==> src/rtl/wash_phase_responder_pkg.sv <==
// Shared definitions for the washing-machine mode controller and its plant-side responder.
// Mode/speed codes and the legal mode-transition rule live here so both ends agree.
package wash_phase_responder_pkg;

  typedef enum logic [2:0] {
    MODE_STANDBY = 3'd0,
    MODE_FILL    = 3'd1,
    MODE_RINSE   = 3'd2,
    MODE_WASH    = 3'd3,
    MODE_SPIN    = 3'd4
  } mode_e;

  typedef enum logic [1:0] {
    SPD_OFF     = 2'd0,
    SPD_AGITATE = 2'd1,
    SPD_MEDIUM  = 2'd2,
    SPD_SPIN    = 2'd3
  } motor_spd_e;

  localparam logic [2:0] MODE_LAST = 3'd4;

  // Holding a mode or aborting to Standby is always allowed; otherwise only the wash cycle order.
  function automatic logic mode_legal(input logic [2:0] cur_mode, input logic [2:0] nxt_mode);
    logic ok;
    ok = 1'b0;
    if (nxt_mode <= MODE_LAST) begin
      if ((nxt_mode == cur_mode) || (nxt_mode == MODE_STANDBY)) begin
        ok = 1'b1;
      end else begin
        case (cur_mode)
          MODE_STANDBY: ok = (nxt_mode == MODE_FILL);
          MODE_FILL:    ok = (nxt_mode == MODE_WASH);
          MODE_WASH:    ok = (nxt_mode == MODE_RINSE);
          MODE_RINSE:   ok = (nxt_mode == MODE_SPIN);
          default:      ok = 1'b0;
        endcase
      end
    end
    return ok;
  endfunction

endpackage

==> src/rtl/wash_motor_ramp.sv <==
// Motor speed slewer: moves the current speed one step toward the target every RAMP_CYC cycles.
// clr_i restarts the step interval from the present speed without changing it.
module wash_motor_ramp
  import wash_phase_responder_pkg::*;
#(
  parameter int RAMP_CYC = 2
) (
  input  logic       clk,
  input  logic       rst_n,
  input  logic       clr_i,
  input  logic [1:0] target_i,
  output logic [1:0] spd_o,
  output logic [1:0] spd_next_o,
  output logic       busy_o
);

  localparam int CW = (RAMP_CYC > 1) ? $clog2(RAMP_CYC) : 1;
  localparam logic [CW-1:0] CNT_LAST = CW'(RAMP_CYC - 1);

  logic [CW-1:0] cnt_q, cnt_d;
  logic [1:0]    spd_q, spd_d;

  always_comb begin
    cnt_d = cnt_q;
    spd_d = spd_q;
    if (clr_i || (spd_q == target_i)) begin
      cnt_d = '0;
    end else if (cnt_q == CNT_LAST) begin
      cnt_d = '0;
      spd_d = (target_i > spd_q) ? spd_q + 2'd1 : spd_q - 2'd1;
    end else begin
      cnt_d = cnt_q + 1'b1;
    end
  end

  always_ff @(posedge clk or negedge rst_n) begin
    if (!rst_n) begin
      cnt_q <= '0;
      spd_q <= SPD_OFF;
    end else begin
      cnt_q <= cnt_d;
      spd_q <= spd_d;
    end
  end

  assign spd_o      = spd_q;
  assign spd_next_o = spd_d;
  assign busy_o     = (spd_q != target_i);

endmodule

==> src/rtl/wash_phase_responder.sv <==
// Plant-side responder: drives valve, drain, motor and door lock from the controller's mode,
// times each phase, pulses phase_done once per phase entry and latches illegal sequences.
module wash_phase_responder
  import wash_phase_responder_pkg::*;
#(
  parameter int FILL_MAX  = 8,
  parameter int WASH_CYC  = 12,
  parameter int RINSE_CYC = 10,
  parameter int SPIN_CYC  = 6,
  parameter int RAMP_CYC  = 2,
  parameter int TW        = 8
) (
  input  logic       clk,
  input  logic       rst_n,
  input  logic [2:0] mode,
  input  logic       water_full,
  input  logic       door_closed,
  output logic       valve_on,
  output logic       drain_on,
  output logic [1:0] motor_spd,
  output logic       door_lock,
  output logic       phase_done,
  output logic       seq_err
);

  logic [2:0]    mode_q;
  logic [TW-1:0] timer_q, timer_d, timer_inc;
  logic          done_seen_q, done_seen_d;
  logic          safe_q, safe_d;
  logic          seq_err_q, seq_err_d;
  logic          paused_q, paused_d;
  logic          valve_q, valve_d;
  logic          drain_q, drain_d;
  logic          lock_q, lock_d;
  logic          done_q, done_d;

  logic          changed, illegal, ramp_clr, ramp_busy, at_speed;
  logic          run, done_cond, valve_phase, drain_phase;
  logic [1:0]    spd_target, spd_cur, spd_next;

  // Everything is decided from the incoming mode so the actuators follow one cycle after a change.
  always_comb begin
    changed    = (mode != mode_q);
    illegal    = !mode_legal(mode_q, mode);
    seq_err_d  = seq_err_q | illegal;
    safe_d     = illegal | (safe_q & (mode != MODE_STANDBY));
    paused_d   = (mode != MODE_STANDBY) & !door_closed;
    ramp_clr   = changed | (paused_d != paused_q);
    spd_target = SPD_OFF;
    if (!safe_d && !paused_d) begin
      case (mode)
        MODE_WASH:  spd_target = SPD_AGITATE;
        MODE_RINSE: spd_target = SPD_AGITATE;
        MODE_SPIN:  spd_target = SPD_SPIN;
        default:    spd_target = SPD_OFF;
      endcase
    end
  end

  wash_motor_ramp #(
    .RAMP_CYC (RAMP_CYC)
  ) u_ramp (
    .clk        (clk),
    .rst_n      (rst_n),
    .clr_i      (ramp_clr),
    .target_i   (spd_target),
    .spd_o      (spd_cur),
    .spd_next_o (spd_next),
    .busy_o     (ramp_busy)
  );

  always_comb begin
    timer_inc   = (timer_q == {TW{1'b1}}) ? timer_q : timer_q + 1'b1;
    at_speed    = (spd_cur == SPD_SPIN) && !ramp_busy;
    run         = 1'b0;
    done_cond   = 1'b0;
    valve_phase = 1'b0;
    drain_phase = 1'b0;
    case (mode)
      MODE_FILL: begin
        run         = 1'b1;
        valve_phase = 1'b1;
        done_cond   = water_full || (timer_inc == TW'(FILL_MAX));
      end
      MODE_WASH: begin
        run       = 1'b1;
        done_cond = (timer_inc == TW'(WASH_CYC));
      end
      MODE_RINSE: begin
        run         = 1'b1;
        drain_phase = 1'b1;
        done_cond   = (timer_inc == TW'(RINSE_CYC));
      end
      MODE_SPIN: begin
        // Spin time only counts once the drum is actually at full speed.
        run         = at_speed;
        drain_phase = 1'b1;
        done_cond   = at_speed && (timer_inc == TW'(SPIN_CYC));
      end
      default: ;
    endcase

    if (changed) begin
      timer_d = '0;
    end else if (run && !paused_d && !safe_d) begin
      timer_d = timer_inc;
    end else begin
      timer_d = timer_q;
    end

    done_d      = done_cond && !changed && !safe_d && !paused_d && !done_seen_q;
    done_seen_d = !changed && (done_seen_q || done_d);
    valve_d     = valve_phase && !safe_d && !paused_d && !done_seen_d;
    drain_d     = drain_phase || safe_d;
  end

  assign lock_d = (mode != MODE_STANDBY) || (spd_next != SPD_OFF);

  always_ff @(posedge clk or negedge rst_n) begin
    if (!rst_n) begin
      mode_q      <= MODE_STANDBY;
      timer_q     <= '0;
      done_seen_q <= 1'b0;
      safe_q      <= 1'b0;
      seq_err_q   <= 1'b0;
      paused_q    <= 1'b0;
      valve_q     <= 1'b0;
      drain_q     <= 1'b0;
      lock_q      <= 1'b0;
      done_q      <= 1'b0;
    end else begin
      mode_q      <= mode;
      timer_q     <= timer_d;
      done_seen_q <= done_seen_d;
      safe_q      <= safe_d;
      seq_err_q   <= seq_err_d;
      paused_q    <= paused_d;
      valve_q     <= valve_d;
      drain_q     <= drain_d;
      lock_q      <= lock_d;
      done_q      <= done_d;
    end
  end

  assign valve_on   = valve_q;
  assign drain_on   = drain_q;
  assign motor_spd  = spd_cur;
  assign door_lock  = lock_q;
  assign phase_done = done_q;
  assign seq_err    = seq_err_q;

endmodule

==> config.mk <==
export PLATFORM = ihp-sg13g2
export DESIGN_NAME = wash_phase_responder
export DESIGN_NICKNAME = d
export VERILOG_FILES = /design/src/rtl/wash_phase_responder_pkg.sv /design/src/rtl/wash_motor_ramp.sv /design/src/rtl/wash_phase_responder.sv
export SDC_FILE = /design/constraint.sdc
export NUM_CORES = 1
export LEC_CHECK = 0
export ABC_AREA = 1
export BUFFER_PORTS_ARGS = -buffer_cell sg13g2_buf_4
export CAP_MARGIN = 20
export CELL_PAD_IN_SITES_DETAIL_PLACEMENT = 2
export CELL_PAD_IN_SITES_GLOBAL_PLACEMENT = 2
export CORE_MARGIN = 22
export CORE_UTILIZATION = 34
export CTS_CLUSTER_DIAMETER = 30
export CTS_CLUSTER_SIZE = 7
export DETAILED_ROUTE_END_ITERATION = 8
export PLACE_DENSITY = 0.76
export SKIP_LAST_GASP = 1
export SYNTH_ARGS = -nofsm -noshare
export SYNTH_HDL_FRONTEND = slang
export SYNTH_SLANG_ARGS = --single-unit
==> constraint.sdc <==
create_clock -name clk -period 1.4 [get_ports clk]
set_input_delay 0.07 -clock clk [delete_from_list [all_inputs] [get_ports clk]]
set_output_delay 0.07 -clock clk [all_outputs]
set_load 0.03 [all_outputs]
==> reports/results.ini, run 1 <==
[outcome]
status = complete, but fails checks
violations = setup timing

[cells_and_area]
diodes = 0
postLayoutCoreUtil_pct = 46.32
drive_above_1_share_pct = 23.23
final_nets = 260
syn2layout_area_growth_pct = 34.22
top_register = timer_q
design_area_mm2 = 0.003217
largest_reg_flops = 8

[global_route]
grt-busiest-layer = Metal2
grt_pass1_wl_mm = 10.27
antenna_found_initial = 0
grt-ovfl-total = 0
grt_pass1_vias = 1529
gr-usage-metal3_pct = 6.906
track_usage_pct = 5.730
grt_max_degree = 9
grt_util_metal2_pct = 17.42
grt_use_metal4_pct = 0

[sta]
min_period_ns = 1.739
finClkSkew_ns = 0.006486
slew_violations = 0
slew_headroom_pct = 89.90
fmax_mhz = 575.1
setup_viol = 15
rsz0062_at_grt = true
drv_fanout = 0
setup_ws_ns = -0.3387
whs_ns = 0.08099
worst_slew_pin_slew_ns = 0.2532
period_share_pct = 124.2
final-hold-violation-count = 0

[placement]
portBuffers = 13
postPlaceCellArea_mm2 = 0.002901
dp_slack_ns = -0.2085
place_congestion = 0.4666
place_hpwl_mm = 4.855

[clocking]
cts_buffer_depth = 2
path_clk_slew_ns = 0.05
cts_tree = built
insertion_delay_ns = 0.20
ctsHtreeMaxLevel = 2
cts_root_buffer = buf_4
cts_buffers = 5
cts_sinks = 22

[synth]
yosysSeqAreaShare_pct = 44.97
yosysMostFrequentCell = nand2_1
post_synth.cell_area_avg_um2 = 13.85
ys.flop_type = dfrbpq_1
ys_ff_latch = 22
synth_cell_types = 25
yosysTopAreaCell = dfrbpq_1
ys_top_cells_by_count = nand2_1 (32), inv_1 (26), dfrbpq_1 (22)
netlist_instances = 173
synth_area_mm2 = 0.002397
synth_fp_nets = 180
synth_warnings = 1
yosys-top-cells-area = dfrbpq_1 (45%), nand2_1 (9.7%), inv_1 (5.9%)
synth_top_cell_area_share_pct = 44.97

[route]
viasPerCell = 5.768
drt_drc_violations_left = 0
num_vias = 1465
first_pass_iters = 4
wl_mm = 7.157
ant_nets = 0
wire_per_inst_um = 28.18
wl_metal2_mm = 4.565
wl_metal4_um = 88
metal3_length_mm = 2.504
drt-initial-drc-count = 78

[power_and_ir_drop]
clkPwrFrac_pct = 21.1
switchingPower_mw = 0.3674
p_total_mw = 1.495
leakagePower_nw = 241.1
combPwrFrac_pct = 19.2
seqPwrFrac_pct = 59.7
swShare_pct = 24.57
p_int_mw = 1.128
power.density_mw_per_mm2 = 464.8
ir_worst_vdd_mv = 3.644

[die]
nWellTaps = 0
dieArea_mm2 = 0.01637
chipHeight_um = 128.0
start_util_pct = 34.51
core_area_mm2 = 0.006946
dieWidth_um = 128.0
rows = 22
io_pins = 14

[setup_path]
crit_start = mode_q[0]
critPathMaxFanout = 4
crit_family = simple AND/OR/NAND/NOR gates
critPathMaxStageDelay_ns = 0.25
cpMaxStageDelayCell = o21ai_1
r2r_start = mode_q[0]
worstSetupPathType = flop to flop
critPathArrivalTime_ns = 1.81
path_cells = xnor2_1 > nand2_1 > nor2b_2 > nor2_2 > nand2_2 > nand3_1 > nor2b_2 > nand2b_2 > nand2_2 > nand2_2 > nand2_2 > nand3_1 > o21ai_1 > nand2_2
critPathLaunchType = flop
critPathCaptureType = flop
crit_required_ns = 1.47
crit_buf_inv = 0
crit_top_cell = nand2_2

[hold_path]
hp-class = input port to asynchronous set/reset pin

[run]
max_cap_viol_count = 0

power by group through the flow:
stage | registers [mW] | clock network (mW) | logic (mW)
after floorplan | 0.912 | 0 | 0.115
after global placement | 0.899 | 0 | 0.222
after detailed placement | 0.902 | 0 | 0.234
after CTS | 0.891 | 0.309 | 0.254
after global routing | 0.897 | 0.337 | 0.311
final | 0.893 | 0.316 | 0.287
layout make-up:
cell class / count / area (µm²)
clock buffers: 6 / 79.83
clock inverters: 2 / 10.89
fillers: 483 / 3729
inverters: 27 / 154.2
multi-input cells: 122 / 1199
flip-flops and latches: 22 / 1083
repair buffers: 75 / 689.5
placed cells by master (no fill, tap or decap), types with 3 or more instances in the layout:
cell            n
nand2_1        25
nand3_1        14
nor2_2          7
dlygate4sd3_1   3
nor3_1          4
o21ai_1        13
buf_4          18
nand2_2        15
nor2_1          8
buf_1          55
buf_2           4
a21oi_1         7
dfrbpq_1       19
dfrbpq_2        3
xnor2_1         7
nand4_1         3
nor2b_2         4
inv_1          27
worst reg2reg max path, stage by stage, from the launching register on:
cell and delay, ns:
dfrbpq_2 0.22, xnor2_1 0.10, nand2_1 0.09, nor2b_2 0.09
nor2_2 0.05, nand2_2 0.04, nand3_1 0.13, nor2b_2 0.12
nand2b_2 0.10, nand2_2 0.05, nand2_2 0.06, nand2_2 0.06
nand3_1 0.14, o21ai_1 0.25, nand2_2 0.12
final timing paths:
check,to,slack (ns),depth (start not counted)
min in group clk,paused_q,0.13,3
min reg2reg,u_ramp.cnt_q,0.29,1
max in group asynchronous,mode_q[2],0.99,2
max reg2reg,door_lock,-0.34,14
max,door_lock,-0.34,14
min,timer_q[6],0.08,1
through the flow:
step,TNS (ns),cells
after floorplan,-0.006875,173
after global placement,-0.3933,230
after detailed placement,-1.682,230
after CTS,-1.305,249
after global routing,-4.596,254
final,-2.490,254
cell families after synthesis:
group	Yosys count	share of synthesized area, %
buf+inv	29	7.721
simple gates	90	32.85
mux	1	0.7570
compound gates	23	8.857
flops	22	44.97
xor+xnor	8	4.845
routing by layer:
layer	vias to the layer above	part of all wire, %
Metal1	731	-
Metal2	717	64
Metal3	17	35
Metal4	0	1.2
Metal5	-	0
repair_timing:
item,in CTS,in global routing
gates resized for setup,12,10
setup buffers,10,7
pin swaps,8,8
endpoints found under the setup margin,15,15
hold buffers,2,1
hold endpoints to repair,3,1
Note: power is estimated with default switching activity, not from simulation.
==> run 2, diff against run 1 <==
==> constraint.sdc (replaced) <==
create_clock -name clk -period 1.4 [get_ports clk]
set_input_delay 0.28 -clock clk [delete_from_list [all_inputs] [get_ports clk]]
set_output_delay 0.28 -clock clk [all_outputs]
set_load 0.03 [all_outputs]
==> run 2 against run 1 <==
  * The run still ends with setup timing unresolved
  * Critical path type unchanged
  * Combinational power is essentially flat
  * Flip-flop and latch count is the same
  * First-iteration DRC count shrank 12%
  * Global-route usage grew 0.60 points
  * Final cell count grew 2.4%
  * Critical path depth shrank 1
  * Largest cell class unchanged
==> reports/results.ini, run 2 (synthesis results as in run 1) <==
[clocking]
insertion_delay_ns = 0.20  ; about the same
cts_buffers = 5  ; unchanged
postCtsHoldBufs = 0  ; -2
cts_tree = built
path_clk_slew_ns = 0.05  ; about the same
ctsHtreeMaxLevel = 2  ; unchanged
cts_buffer_depth = 2  ; unchanged
cts_root_buffer = buf_4
cts_sinks = 22  ; unchanged

[sta]
whs_ns = 0.1908  ; +0.1098 ns
slew_headroom_pct = 89.44  ; -0.46 points
drv_fanout = 0  ; unchanged
rsz0062_at_grt = true
finClkSkew_ns = 0.007320  ; +0.0008347 ns
setup_ws_ns = -0.2187  ; +0.1200 ns
min_period_ns = 1.619  ; -0.1200 ns
worst_slew_pin_slew_ns = 0.2647  ; +0.01147 ns
fmax_mhz = 617.8  ; +7.4%
final-hold-violation-count = 0  ; unchanged
slew_violations = 0  ; unchanged
setup_viol = 15  ; unchanged
period_share_pct = 115.6  ; -8.6 points

[route]
num_vias = 1461  ; -0.27%
first_pass_iters = 4  ; unchanged
wire_per_inst_um = 27.07  ; -3.9%
ant_nets = 0  ; unchanged
metal3_length_mm = 2.654  ; +6.0%
drt-initial-drc-count = 69  ; -12%
viasPerCell = 5.619  ; -2.6%
wl_metal2_mm = 4.260  ; -6.7%
wl_mm = 7.039  ; -1.6%
drt_drc_violations_left = 0  ; unchanged
wl_metal4_um = 124  ; +41%

[global_route]
grt_max_degree = 9  ; unchanged
antenna_found_initial = 0  ; unchanged
grt_pass1_wl_mm = 11.23  ; +9.3%
track_usage_pct = 6.326  ; +0.60 points
grt_pass1_vias = 1638  ; +7.1%
grt-ovfl-total = 0  ; unchanged

[placement]
place_congestion = 0.4742  ; +1.6%
portBuffers = 13  ; unchanged
place_hpwl_mm = 5.106  ; +5.2%
place_inst = 241  ; +4.8%

[cells_and_area]
layout_commonest_cell = buf_1
postLayoutCoreUtil_pct = 47.28  ; +0.97 points
multi_input_area_mm2 = 0.001219  ; +1.7%
layout.cells.non_filler = 260  ; +2.4%
top_register = timer_q
syn2layout_area_growth_pct = 37.02
diodes = 0  ; unchanged
final_cell_mix = buf_1 (65), inv_1 (27), nand2_1 (24)
fill_cells = 488  ; +1.0%
drive_above_1_share_pct = 22.69  ; -0.54 points
largest_reg_flops = 8  ; unchanged
regArea_mm2 = 0.001080  ; -0.34%
final_nets = 267  ; +2.7%

[power_and_ir_drop]
p_int_mw = 1.121  ; -0.61%
clkPwrFrac_pct = 19.8  ; -1.3 points
seqPwrFrac_pct = 60.7  ; +1.0 points
leakagePower_nw = 237.8  ; -1.4%
ir_worst_vdd_mv = 5.834  ; +60%
combPwrFrac_pct = 19.5  ; +0.3 points
power.density_mw_per_mm2 = 447.7  ; -3.7%
switchingPower_mw = 0.3494  ; -4.9%
swShare_pct = 23.76  ; -0.81 points

[setup_path]
critPathMaxFanout = 8  ; +4
cpMaxStageDelayCell = dfrbpq_2
crit_family = simple AND/OR/NAND/NOR gates
path_cells = xnor2_1 > nand2_1 > nor2b_2 > nor2_2 > nand2_2 > nand3_1 > nor2b_2 > nand2b_2 > buf_2 > o21ai_1 > buf_8 > nand4_1 > o21ai_1
critPathCaptureType = flop
worstSetupPathType = flop to flop
critPathArrivalTime_ns = 1.68  ; -0.13 ns
r2r_start = mode_q[0]
crit_start = mode_q[0]
crit_required_ns = 1.47  ; about the same
critPathLaunchType = flop
critPathMaxStageDelay_ns = 0.23  ; -0.02 ns
crit_buf_inv = 2  ; +2

[die]
chipHeight_um = 128.0  ; unchanged
start_util_pct = 34.51  ; unchanged
dieArea_mm2 = 0.01637  ; unchanged
dieWidth_um = 128.0  ; unchanged
io_pins = 14  ; unchanged
nWellTaps = 0  ; unchanged
rows = 22  ; unchanged
core_area_mm2 = 0.006946  ; unchanged

[outcome]
violations = setup timing
status = complete, but fails checks

[run]
max_cap_viol_count = 0  ; unchanged

[hold_path]
hp-start = mode[1]
hp-class = input port to flop

==> run 2: cell type report <==
class                           count  area share (%)
Multi-Input combinational cell    122           37.13
Sequential cell                    22           32.87
Timing Repair Buffer               82           22.76
Inverter                           27           4.696
Clock buffer                        5           2.210
Clock inverter                      2          0.3315
==> run 2: timing repair <==
item | in CTS | in global routing
endpoints found under the hold margin | 0 | 0
setup buffers | 10 | 3
pin swaps | 8 | 4
gates resized for setup | 12 | 7
setup endpoints to repair | 15 | 15
==> run 2: path summary, 6_finish.rpt <==
kind / to / slack, ns / cells past startpoint
worst max-delay path: timer_q[6] / -0.22 / 13
worst min-delay path: mode_q[1] / 0.19 / 1
worst max register to register: timer_q[6] / -0.22 / 13
worst min register to register: u_ramp.cnt_q / 0.28 / 1
max in group asynchronous: door_lock / 0.76 / 2
min in group asynchronous: mode_q[0] / 0.30 / 1
==> run 2: per-layer routing <==
metal	global-route usage [%]	part of all wire (%)	vias to the layer above
Metal5	0	0	-
Metal3	8.455	38	23
Metal4	0.1179	1.8	0
Metal2	18.01	61	690
Metal1	-	-	748
==> run 2: worst register-to-register path: cells and delay by family (launching register included) <==
family          cells  stage delay (ns)
compound gates      2             0.19
xor+xnor            1             0.11
buf+inv             2             0.22
flops               1             0.23
simple gates        8             0.72
==> run 2: per-stage QoR <==
stage	total power, mW	setup TNS, ns	worst slack, ns	cell area (µm²)
finish	1.470	-2.683	-0.2187	3284
detailed placement	1.160	-5.438	-0.4717	3032
global route	1.528	-4.184	-0.3453	3284
floorplan	1.025	-0.4516	-0.09192	2408
CTS	1.459	-1.546	-0.1581	3242
global placement	1.135	-2.943	-0.2432	3032
==> run 2: power by group through the flow <==
stage	sequential, mW	combinational, mW	clock (mW)
3_5_place_dp	0.899	0.261	0
6_report	0.892	0.287	0.291
3_3_place_gp	0.895	0.240	0
4_1_cts	0.890	0.273	0.296
2_1_floorplan	0.910	0.115	0
5_1_grt	0.893	0.314	0.320
==> run 3, diff against run 2 <==
Settings changed: PLACE_DENSITY 0.76 to 0.75.
==> run 3 against run 2 <==
  * The run still ends with setup timing unresolved
  * Via count increased by 2.1%
  * Final area increased by 2.4%
  * Die area unchanged
  * Flip-flop and latch count unchanged
  * Critical endpoint is now door_lock
==> reports/results.ini, run 3 (synthesis results as in run 1) <==
[placement]
place_congestion = 0.4738  ; about the same
place_inst = 243  ; +0.83%
place_hpwl_mm = 4.702  ; -7.9%
dp_slack_ns = -0.4928  ; -0.02115 ns
postPlaceCellArea_mm2 = 0.002996  ; -1.2%
portBuffers = 13  ; unchanged

[cells_and_area]
largest_reg_flops = 8  ; unchanged
drive_above_1_share_pct = 22.79  ; +0.10 points
layout_commonest_cell = buf_1
design_area_mm2 = 0.003364  ; +2.4%
syn2layout_area_growth_pct = 40.35
fill_cells = 482  ; -1.2%
final_cell_mix = buf_1 (76), inv_1 (27), nand2_1 (22)
final_nets = 279  ; +4.5%
top_register = timer_q
postLayoutCoreUtil_pct = 48.43  ; +1.1 points
diodes = 0  ; unchanged
layout.cells.non_filler = 272  ; +4.6%

[clocking]
insertion_delay_ns = 0.20  ; about the same
path_clk_slew_ns = 0.05  ; about the same
cts_buffers = 5  ; unchanged
postCtsHoldBufs = 0  ; unchanged
ctsHtreeMaxLevel = 2  ; unchanged
cts_buffer_depth = 2  ; unchanged
cts_tree = built
cts_sinks = 22  ; unchanged
cts_root_buffer = buf_4

[power_and_ir_drop]
ir_worst_vdd_mv = 5.437  ; -6.8%
p_total_mw = 1.477  ; +0.46%
power.density_mw_per_mm2 = 439.1  ; -1.9%
leakagePower_nw = 232.4  ; -2.2%

[setup_path]
critPathMaxFanout = 5  ; -3
cpMaxStageDelayCell = dfrbpq_2
critPathMaxStageDelay_ns = 0.22  ; about the same
critPathLaunchType = flop
crit_required_ns = 1.47  ; about the same
crit_top_cell = nand2_2
critPathArrivalTime_ns = 1.73  ; +0.05 ns
worstSetupPathType = flop to flop
critPathCaptureType = flop
path_cells = xnor2_1 > nand2_1 > nor2b_2 > nor2_2 > nand2_2 > nand3_1 > nor2b_2 > nand2b_2 > nand2_2 > nand2_2 > nand2_2 > nand3_1 > o21ai_1 > nand2_1

[outcome]
status = complete, but fails checks
violations = setup timing

[run]
max_cap_viol_count = 0  ; unchanged

[sta]
final-hold-violation-count = 0  ; unchanged
setup_viol = 15  ; unchanged
drv_fanout = 0  ; unchanged
min_period_ns = 1.659  ; +0.04037 ns
finClkSkew_ns = 0.006163  ; -0.001158 ns
worst_slew_pin_slew_ns = 0.2525  ; -0.01211 ns
slew_headroom_pct = 89.93  ; +0.48 points
period_share_pct = 118.5  ; +2.9 points
rsz0062_at_grt = true
slew_violations = 0  ; unchanged
fmax_mhz = 602.7  ; -2.4%
setup_ws_ns = -0.2591  ; -0.04037 ns

[die]
dieWidth_um = 128.0  ; unchanged
start_util_pct = 34.51  ; unchanged
chipHeight_um = 128.0  ; unchanged
core_area_mm2 = 0.006946  ; unchanged
rows = 22  ; unchanged
nWellTaps = 0  ; unchanged
io_pins = 14  ; unchanged
dieArea_mm2 = 0.01637  ; unchanged

[global_route]
grt_max_degree = 9  ; unchanged
grt_pass1_vias = 1632  ; -0.37%
grt_pass1_wl_mm = 10.63  ; -5.3%
antenna_found_initial = 0  ; unchanged
track_usage_pct = 5.869  ; -0.46 points
grt-ovfl-total = 0  ; unchanged

[route]
wl_mm = 7.203  ; +2.3%
first_pass_iters = 4  ; unchanged
viasPerCell = 5.482  ; -2.4%
drt-initial-drc-count = 70  ; +1.4%
drt_drc_violations_left = 0  ; unchanged
ant_nets = 0  ; unchanged
num_vias = 1491  ; +2.1%
wire_per_inst_um = 26.48  ; -2.2%

[hold_path]
hp-class = input port to flop

==> run 3: cell count changes in the layout (fill, tap and decap cells not counted), moves of 2 or more <==
cell     delta
nand2_2     +2
buf_1      +11
a21oi_2     -2
nand2_1     -2
a21oi_1     +2
==> run 3: layout make-up <==
type / count / area (µm²) / share of cell area (%)
clock buffer: 5 / 72.58 / 2.157
sequential: 22 / 1080 / 32.09
multi-input combinational: 122 / 1227 / 36.46
timing repair buffer: 94 / 820.1 / 24.38
inverter: 27 / 154.2 / 4.585
clock inverter: 2 / 10.89 / 0.3236
==> run 3: critical path, delay by kind of cell (launching register included) <==
kind | cells | cell delay, ns
compound gates | 1 | 0.18
xor+xnor | 1 | 0.10
simple gates | 12 | 1.04
flops | 1 | 0.22
==> run 3: per-layer routing <==
| metal | wire, µm | global-route usage [%] |
|---|---|---|
| Metal4 | 73 | 0.1179 |
| Metal3 | 2608 | 7.680 |
| Metal2 | 4521 | 16.92 |
| Metal5 | 0 | 0 |
==> run 3: where the power goes <==
part	total (mW)	switching (mW)	internal (mW)
logic	0.297	0.173	0.124
registers	0.891	0.0249	0.866
clock network	0.289	0.152	0.136
total	1.48	0.351	1.13
==> run 3: worst paths after layout <==
path	start	end	slack, ns	cells past startpoint
setup / recovery	mode_q[0]	door_lock	-0.26	14
hold / removal	mode[1]	mode_q[1]	0.19	1
setup reg to reg	mode_q[0]	door_lock	-0.26	14
hold reg to reg	u_ramp.cnt_q	u_ramp.cnt_q	0.28	1
max in group asynchronous	rst_n	u_ramp.spd_o[0]	0.78	2
min in group asynchronous	rst_n	done_seen_q	0.30	1
==> run 3: repair_timing <==
action / 4_1_cts / 5_1_grt
endpoints found under the setup margin: 15 / 15
pin swaps: 8 / 11
setup buffers: 19 / 7
resized for setup: 13 / 12
==> run 3: through the flow <==
stage               hold slack (ns)  setup TNS, ns
floorplan                    0.2446        -0.4516
global placement             0.2670         -4.627
detailed placement           0.2782         -6.310
CTS                          0.1817         -1.453
global route                 0.1768         -4.997
finish                       0.1921         -2.840
